File: src/rtl/pdes_pkg.sv
// Shared definitions for the PHOLD core monitor slice.
//   - default widths for the monitor and its sub-modules
//   - event message field offsets (time, LP id, anti-message flag, history tag)
//   - null-message constant (anti-message flag set, LP 0, time 0)
package pdes_pkg;

  localparam int unsigned DEF_NUM_CORE      = 16;
  localparam int unsigned DEF_NB_COREID     = 4;
  localparam int unsigned DEF_NUM_LP        = 32;
  localparam int unsigned DEF_NB_LPID       = 5;
  localparam int unsigned DEF_TIME_WID      = 16;
  localparam int unsigned DEF_MSG_WID       = 32;
  localparam int unsigned DEF_NB_HIST_DEPTH = 4;

  localparam int unsigned TIME_LSB   = 0;
  localparam int unsigned LP_LSB     = DEF_TIME_WID;
  localparam int unsigned CANCEL_BIT = DEF_NB_LPID + DEF_TIME_WID;
  localparam int unsigned HIST_LSB   = DEF_MSG_WID - DEF_NB_HIST_DEPTH;

  localparam logic [DEF_MSG_WID-1:0] NULL_MSG = DEF_MSG_WID'(1) << CANCEL_BIT;

endpackage

File: src/rtl/pdes_core_monitor_min_time_tree.sv
// min_time_tree: balanced comparator tree returning the smallest valid
// timestamp and whether any input was valid.
//   i_ts  : per-input timestamps
//   i_vld : per-input valid; invalid inputs never win
//   o_min : minimum valid timestamp, all ones when nothing is valid
//   o_any : OR of i_vld
module min_time_tree #(
  parameter int unsigned N = 16,
  parameter int unsigned W = 16
) (
  input  logic [N-1:0][W-1:0] i_ts,
  input  logic [N-1:0]        i_vld,
  output logic [W-1:0]        o_min,
  output logic                o_any
);

  localparam int unsigned LVL = (N > 1) ? $clog2(N) : 0;
  localparam int unsigned P   = 1 << LVL;

  // Heap-indexed tree: node k has children 2k and 2k+1, leaves at P..2P-1.
  logic [W-1:0] w_min [1:2*P-1];
  logic         w_any [1:2*P-1];

  for (genvar l = 0; l < P; l++) begin : g_leaf
    if (l < N) begin : g_real
      assign w_min[P+l] = i_vld[l] ? i_ts[l] : '1;
      assign w_any[P+l] = i_vld[l];
    end else begin : g_pad
      assign w_min[P+l] = '1;
      assign w_any[P+l] = 1'b0;
    end
  end

  for (genvar k = 1; k < P; k++) begin : g_node
    assign w_min[k] = (w_min[2*k] <= w_min[2*k+1]) ? w_min[2*k] : w_min[2*k+1];
    assign w_any[k] = w_any[2*k] | w_any[2*k+1];
  end

  assign o_min = w_min[1];
  assign o_any = w_any[1];

endmodule

File: src/rtl/pdes_core_monitor.sv
// pdes_core_monitor: tracks the LP and timestamp each event core is working
// on, stalls cores that would touch an LP out of timestamp order, and reports
// the minimum in-flight timestamp for GVT.
//   clk, rst_n     : clock, asynchronous active-low reset
//   msg            : event message (time, LP id, anti-message flag, history tag)
//   sent_msg_vld   : msg dispatched to core core_id (updates the table)
//   rcv_msg_vld    : core core_id emitting msg (table unaffected)
//   core_id        : core associated with the valid message
//   core_active    : per-core "holds an event"
//   core_hist_cnt  : per-core history occupancy, NB_HIST_DEPTH bits each
//   stall          : per-core hold request
//   min_time       : smallest timestamp over active cores (all ones if none)
//   min_time_vld   : any core active
// Optional feature macro HIST_STALL_EN: also stall a core whose history is
// full, unless it holds the minimum timestamp.
module pdes_core_monitor
  import pdes_pkg::*;
#(
  parameter int unsigned NUM_CORE      = DEF_NUM_CORE,
  parameter int unsigned NB_COREID     = DEF_NB_COREID,
  parameter int unsigned NUM_LP        = DEF_NUM_LP,
  parameter int unsigned NB_LPID       = DEF_NB_LPID,
  parameter int unsigned TIME_WID      = DEF_TIME_WID,
  parameter int unsigned MSG_WID       = DEF_MSG_WID,
  parameter int unsigned NB_HIST_DEPTH = DEF_NB_HIST_DEPTH
) (
  input  logic                              clk,
  input  logic                              rst_n,
  input  logic [MSG_WID-1:0]                msg,
  input  logic                              sent_msg_vld,
  input  logic                              rcv_msg_vld,
  input  logic [NB_COREID-1:0]              core_id,
  input  logic [NUM_CORE-1:0]               core_active,
  input  logic [NB_HIST_DEPTH*NUM_CORE-1:0] core_hist_cnt,
  output logic [NUM_CORE-1:0]               stall,
  output logic [TIME_WID-1:0]               min_time,
  output logic                              min_time_vld
);

  localparam int unsigned M_LP_LSB = TIME_WID;
  localparam int unsigned M_TOP    = TIME_WID + NB_LPID;

  logic [NB_LPID-1:0]  r_lp [NUM_CORE];
  logic [TIME_WID-1:0] r_ts [NUM_CORE];

  logic [NUM_CORE-1:0]               w_act;
  logic [NUM_CORE-1:0][TIME_WID-1:0] w_ts_flat;
  logic [TIME_WID-1:0]               w_min;
  logic                              w_any;
  logic [NUM_CORE-1:0]               w_stall;

  // Received messages and the cancel/history fields of msg do not affect the table.
  logic w_unused;
  assign w_unused = ^{msg[MSG_WID-1:M_TOP], rcv_msg_vld, core_hist_cnt,
                      (NUM_LP == (1 << NB_LPID))};

  always_ff @(posedge clk or negedge rst_n) begin
    if (!rst_n) begin
      for (int unsigned i = 0; i < NUM_CORE; i++) begin
        r_lp[i] <= '0;
        r_ts[i] <= '0;
      end
    end else if (sent_msg_vld) begin
      r_lp[core_id] <= msg[M_LP_LSB +: NB_LPID];
      r_ts[core_id] <= msg[TIME_WID-1:0];
    end
  end

  // Gating activity with rst_n keeps all outputs idle while reset is held,
  // regardless of what core_active shows.
  assign w_act = core_active & {NUM_CORE{rst_n}};

  always_comb begin
    for (int unsigned i = 0; i < NUM_CORE; i++) begin
      w_ts_flat[i] = r_ts[i];
    end
  end

  min_time_tree #(
    .N (NUM_CORE),
    .W (TIME_WID)
  ) u_min_tree (
    .i_ts  (w_ts_flat),
    .i_vld (w_act),
    .o_min (w_min),
    .o_any (w_any)
  );

  // A core yields to any other active core on the same LP that is older,
  // or equally old with a lower index, leaving one runnable core per LP.
  always_comb begin
    w_stall = '0;
    for (int unsigned i = 0; i < NUM_CORE; i++) begin
      for (int unsigned j = 0; j < NUM_CORE; j++) begin
        if (j != i && w_act[i] && w_act[j] && r_lp[j] == r_lp[i] &&
            (r_ts[j] < r_ts[i] || (r_ts[j] == r_ts[i] && j < i))) begin
          w_stall[i] = 1'b1;
        end
      end
`ifdef HIST_STALL_EN
      // The core at GVT is exempt so the simulation always makes progress.
      if (w_act[i] && (&core_hist_cnt[i*NB_HIST_DEPTH +: NB_HIST_DEPTH]) &&
          r_ts[i] != w_min) begin
        w_stall[i] = 1'b1;
      end
`endif
    end
  end

  assign stall        = w_stall;
  assign min_time     = w_min;
  assign min_time_vld = w_any;

endmodule

File: config.mk
export PLATFORM = asap7
export DESIGN_NAME = pdes_core_monitor
export DESIGN_NICKNAME = d
export VERILOG_FILES = /design/src/rtl/pdes_pkg.sv /design/src/rtl/pdes_core_monitor_min_time_tree.sv /design/src/rtl/pdes_core_monitor.sv
export SDC_FILE = /design/constraint.sdc
export NUM_CORES = 2
export LEC_CHECK = 0
export BUFFER_PORTS_ARGS = -buffer_cell BUFx2_ASAP7_75t_R
export CORE_ASPECT_RATIO = 0.7
export CORE_MARGIN = 1.5
export CORE_UTILIZATION = 68
export CORNER = BC
export CTS_BUF_LIST = BUFx8_ASAP7_75t_R
export DETAILED_ROUTE_END_ITERATION = 6
export PLACE_DENSITY_LB_ADDON = 0.05
export SLEW_MARGIN = 25
export SYNTH_ARGS = -nofsm -noshare
export SYNTH_HDL_FRONTEND = slang
export SYNTH_HIERARCHICAL = 1
export SYNTH_MINIMUM_KEEP_SIZE = 0
export SYNTH_SLANG_ARGS = --single-unit
File: constraint.sdc
# times in ps, capacitances in fF
create_clock -name clk -period 2930 [get_ports clk]
set_input_delay 293 -clock clk [delete_from_list [all_inputs] [get_ports clk]]
set_output_delay 293 -clock clk [all_outputs]
set_load 0.5 [all_outputs]
==> qor.csv <==
metric;value;unit
CP endpoint kind;output port;
M4 Routed Length;15570;um
Ports;153;
Critical Path Max Stage Delay;67;ps
DR vias;129500;
M2 WL;14050;um
fill count;10380;
worst vdd ir;2.184;mV
leading post-synthesis cells by cell area;XNOR2x2 17%, DFFASRHQNx1 9.8%, BUFx2 7.1%, AO21x1 5.3%, OA211x2 5.1%;
Mapped Area;1306;um^2
register area share after synthesis;9.752;%
Synth Area per Inst;0.1194;um^2
GRT Overall Usage;30.02;%
simple logic cell fraction of the synthesized area;19.75;%
crit path max fanout;66;
ys flop type;DFFASRHQNx1;
drt pass-1 iters;5;
Final HPWL DP;41400;um
CP max-delay cell;AND2x2;
setup slack, reg-to-reg;2634;ps
Rows;135;
worst path bufs/invs;4;
worst-margin pin slew;252.5;ps
Sw Share;49.26;%
Initial Utilization;68.48;%
static leakage;0.8285;uW
Startpoint Class;primary input;
htree depth;2;
drc violations;0;
Synth top area share;16.87;%
share of layout cells above drive strength 1;40.94;%
M3 routed WL;22200;um
post-synthesis cell count;10940;
setup repair bufs after CTS;0;
Internal;1899;uW
kind of critical path;in2out;
Clock Tree Buf Depth;3;
starting DRC count in detailed routing;5004;
Flop pwr share;10.4;%
root buf cell;BUFx8;
Reg2Reg Launch Point;r_ts[201];
CP required;2637;ps
total CTS buffers;43;
Overall Power;3744;uW
Worst slew margin;21.08;%
Hold Crit Depth;2;
max-slew violations;0;
Routed WL;58910;um
Final min period;1813;ps
sw power;1844;uW
n_diodes;0;
first-pass GRT wire length;76350;um
GRT Residual Overflow;0;
WP data arrival;1520;ps
hold_sp;r_ts[74];
post-synth cell types;58;
setup TNS;0;ps
Clock transition at path regs;13;ps
final setup violation count;0;
Worst path depth;29;
Async SR Flop Fraction;100.0;%
Synth area leader;XNOR2x2;
adder-cell share of the synthesized area;3.346;%
GPL Wtd Cong;0.8022;
clk sinks;336;
pwr dens;2942;nW/um^2
post-synthesis compound-gate area fraction;34.99;%
Post-Route Skew;0;ps
Tcrit/Tclk final;61.89;%
largest family of logic cells by synthesized area;compound AO/OA/AOI/OAI gates;
Core Region;1907;um^2
reg2reg end;r_ts[201];
Max Fclk;551.5;MHz
number of vias per cell;12.05;
P&R area growth vs syn;-2.554;%
reg2reg path depth;2;
final net count;10420;
vias in the first global route;100900;
Die X;55.38;um
status;finished clean;
CTS resizes;0;
synth warn;33;
Clock Power Share;4.4;%
xor/xnor share of the synthesized area;21.98;%
Hold Path End;r_ts[74];
Yosys reg bits;336;
Comb power frac;85.2;%
Post-CTS Hold Fix Bufs;0;
Die ar.;2197;um^2
antenna viol nets, final;0;
Largest delay share family, worst path;compound AO/OA/AOI/OAI gates;
hold crit path type;reg2reg;
Wirelength per Cell;5.483;um
CTS tree;done;
number of max-cap violations;0;
largest net degree at the start of global routing;90;
IO buf count;76;
die height;39.67;um
final hold violations;0;
RSZ-0062 raised after global routing;false;
Worst-Skew Late Latency;82;ps
==> layer usage <==
metal	global-route usage (%)	share of wire, %	vias up
M1	-	-	38110
M2	58.09	24	65590
M3	48.96	38	19970
M4	26.90	26	4500
M5	13.61	8.5	1213
M6	4.617	3.4	66
M7	0.3103	0.16	-
==> cell usage in the layout (no fill, tap or decap), types with 51 or more instances in the layout <==
master       synthesis  final
OR2x2               74     74
OAI21x1            161    161
BUFx8                0     51
NAND2x1            559    559
AO22x1             404    404
OR4x1              189    189
DFFASRHQNx1        336    336
BUFx2             1267     75
XOR2x2             408    408
NOR2x1             499    499
TIEHIx1              1    336
AND3x1             182    182
OA211x2            569    569
OR3x1              187    187
XNOR2x2           1374   1374
AND5x1              92     92
BUFx3              104    300
MAJx2              333    333
AOI22x1            449    449
AOI21x1            199    199
AO221x1            369    369
AND4x1             395    395
INVx1              614    618
OA21x2             317    317
AOI221x1           107    107
OA222x2             70     70
AOI211x1            57     57
AO21x1             793    793
AND2x2             485    485
==> synth_stat cells, types with 15 or more instances <==
cell type    count
XNOR2x2       1374
BUFx2         1267
AO21x1         793
INVx1          614
OA211x2        569
NAND2x1        559
NOR2x1         499
AND2x2         485
AOI22x1        449
XOR2x2         408
AO22x1         404
AND4x1         395
AO221x1        369
DFFASRHQNx1    336
MAJx2          333
OA21x2         317
AOI21x1        199
OR4x1          189
OR3x1          187
AND3x1         182
OAI21x1        161
AOI221x1       107
BUFx3          104
AND5x1          92
OR2x2           74
OA222x2         70
AOI211x1        57
AO32x1          48
NOR3x1          37
OAI22x1         35
OR5x1           31
AO222x2         24
AO211x2         19
INVx2           17
OA22x2          17
NAND3x1         16
BUFx4f          15
==> worst max-delay path by stage <==
stage	to	startpoint	slack (ps)
final	min_time[11]	rst_n	1117
after global routing	min_time[11]	rst_n	1136
after CTS	min_time[11]	rst_n	1207
after detailed placement	min_time[11]	rst_n	1208
after global placement	min_time[11]	rst_n	1227
after floorplan	min_time[10]	rst_n	1569
==> power groups by stage <==
stage / Sequential [uW] / Combinational, uW / Clock [uW]
floorplan: 235 / 2750 / 0
global placement: 379 / 3020 / 0
detailed placement: 380 / 3050 / 0
CTS: 377 / 3060 / 160
global route: 385 / 3190 / 166
finish: 391 / 3190 / 164
==> worst min-delay path, cell delays in order, from the launching register on <==
cell and delay, ps:
DFFASRHQNx1 42, NOR2x1 10, AO21x1 14
==> registers in the layout, summed over array words and instances, names as in the netlist <==
name,count
r_lp,80
r_ts,256
==> through the flow <==
stage          std cells  cell area [um^2]  utilization, %  hold slack [ps]  setup slack, ps
4_1_cts            10740              1271           66.66            53.96             1207
2_1_floorplan      11270              1321               -            70.28             1569
6_report           10750              1273           66.73            53.96             1117
5_1_grt            10750              1273           66.73            55.14             1136
3_5_place_dp       10660              1260           66.08            53.43             1208
3_3_place_gp       10660              1260           66.08            53.17             1227
==> kinds of logic (layout without fill, tap and decap cells) <==
kind of cell | count (synthesis) | in the layout
AOI/OAI and AO/OA | 3686 | 3686
xor gates and xnor gates | 1789 | 1789
adders and majority gates | 333 | 333
buffers and inverters | 2033 | 1101
DFF | 336 | 336
other | 1 | 336
and+or+nand+nor | 2757 | 2757
==> cell type report <==
cell class / count / area (um^2) / share of cell area [%]
Clock buffer: 50 / 8.748 / 0.6873
Timing Repair Buffer: 386 / 33.87 / 2.661
Tie cell: 336 / 14.70 / 1.155
Inverter: 636 / 28.23 / 2.218
Sequential cell: 336 / 127.4 / 10.01
Multi-Input combinational cell: 8565 / 1046 / 82.16
Clock inverter: 29 / 2.318 / 0.1821
Tap cell: 407 / 11.87 / 0.9325
No activity file was read; power rests on OpenSTA's default activity.
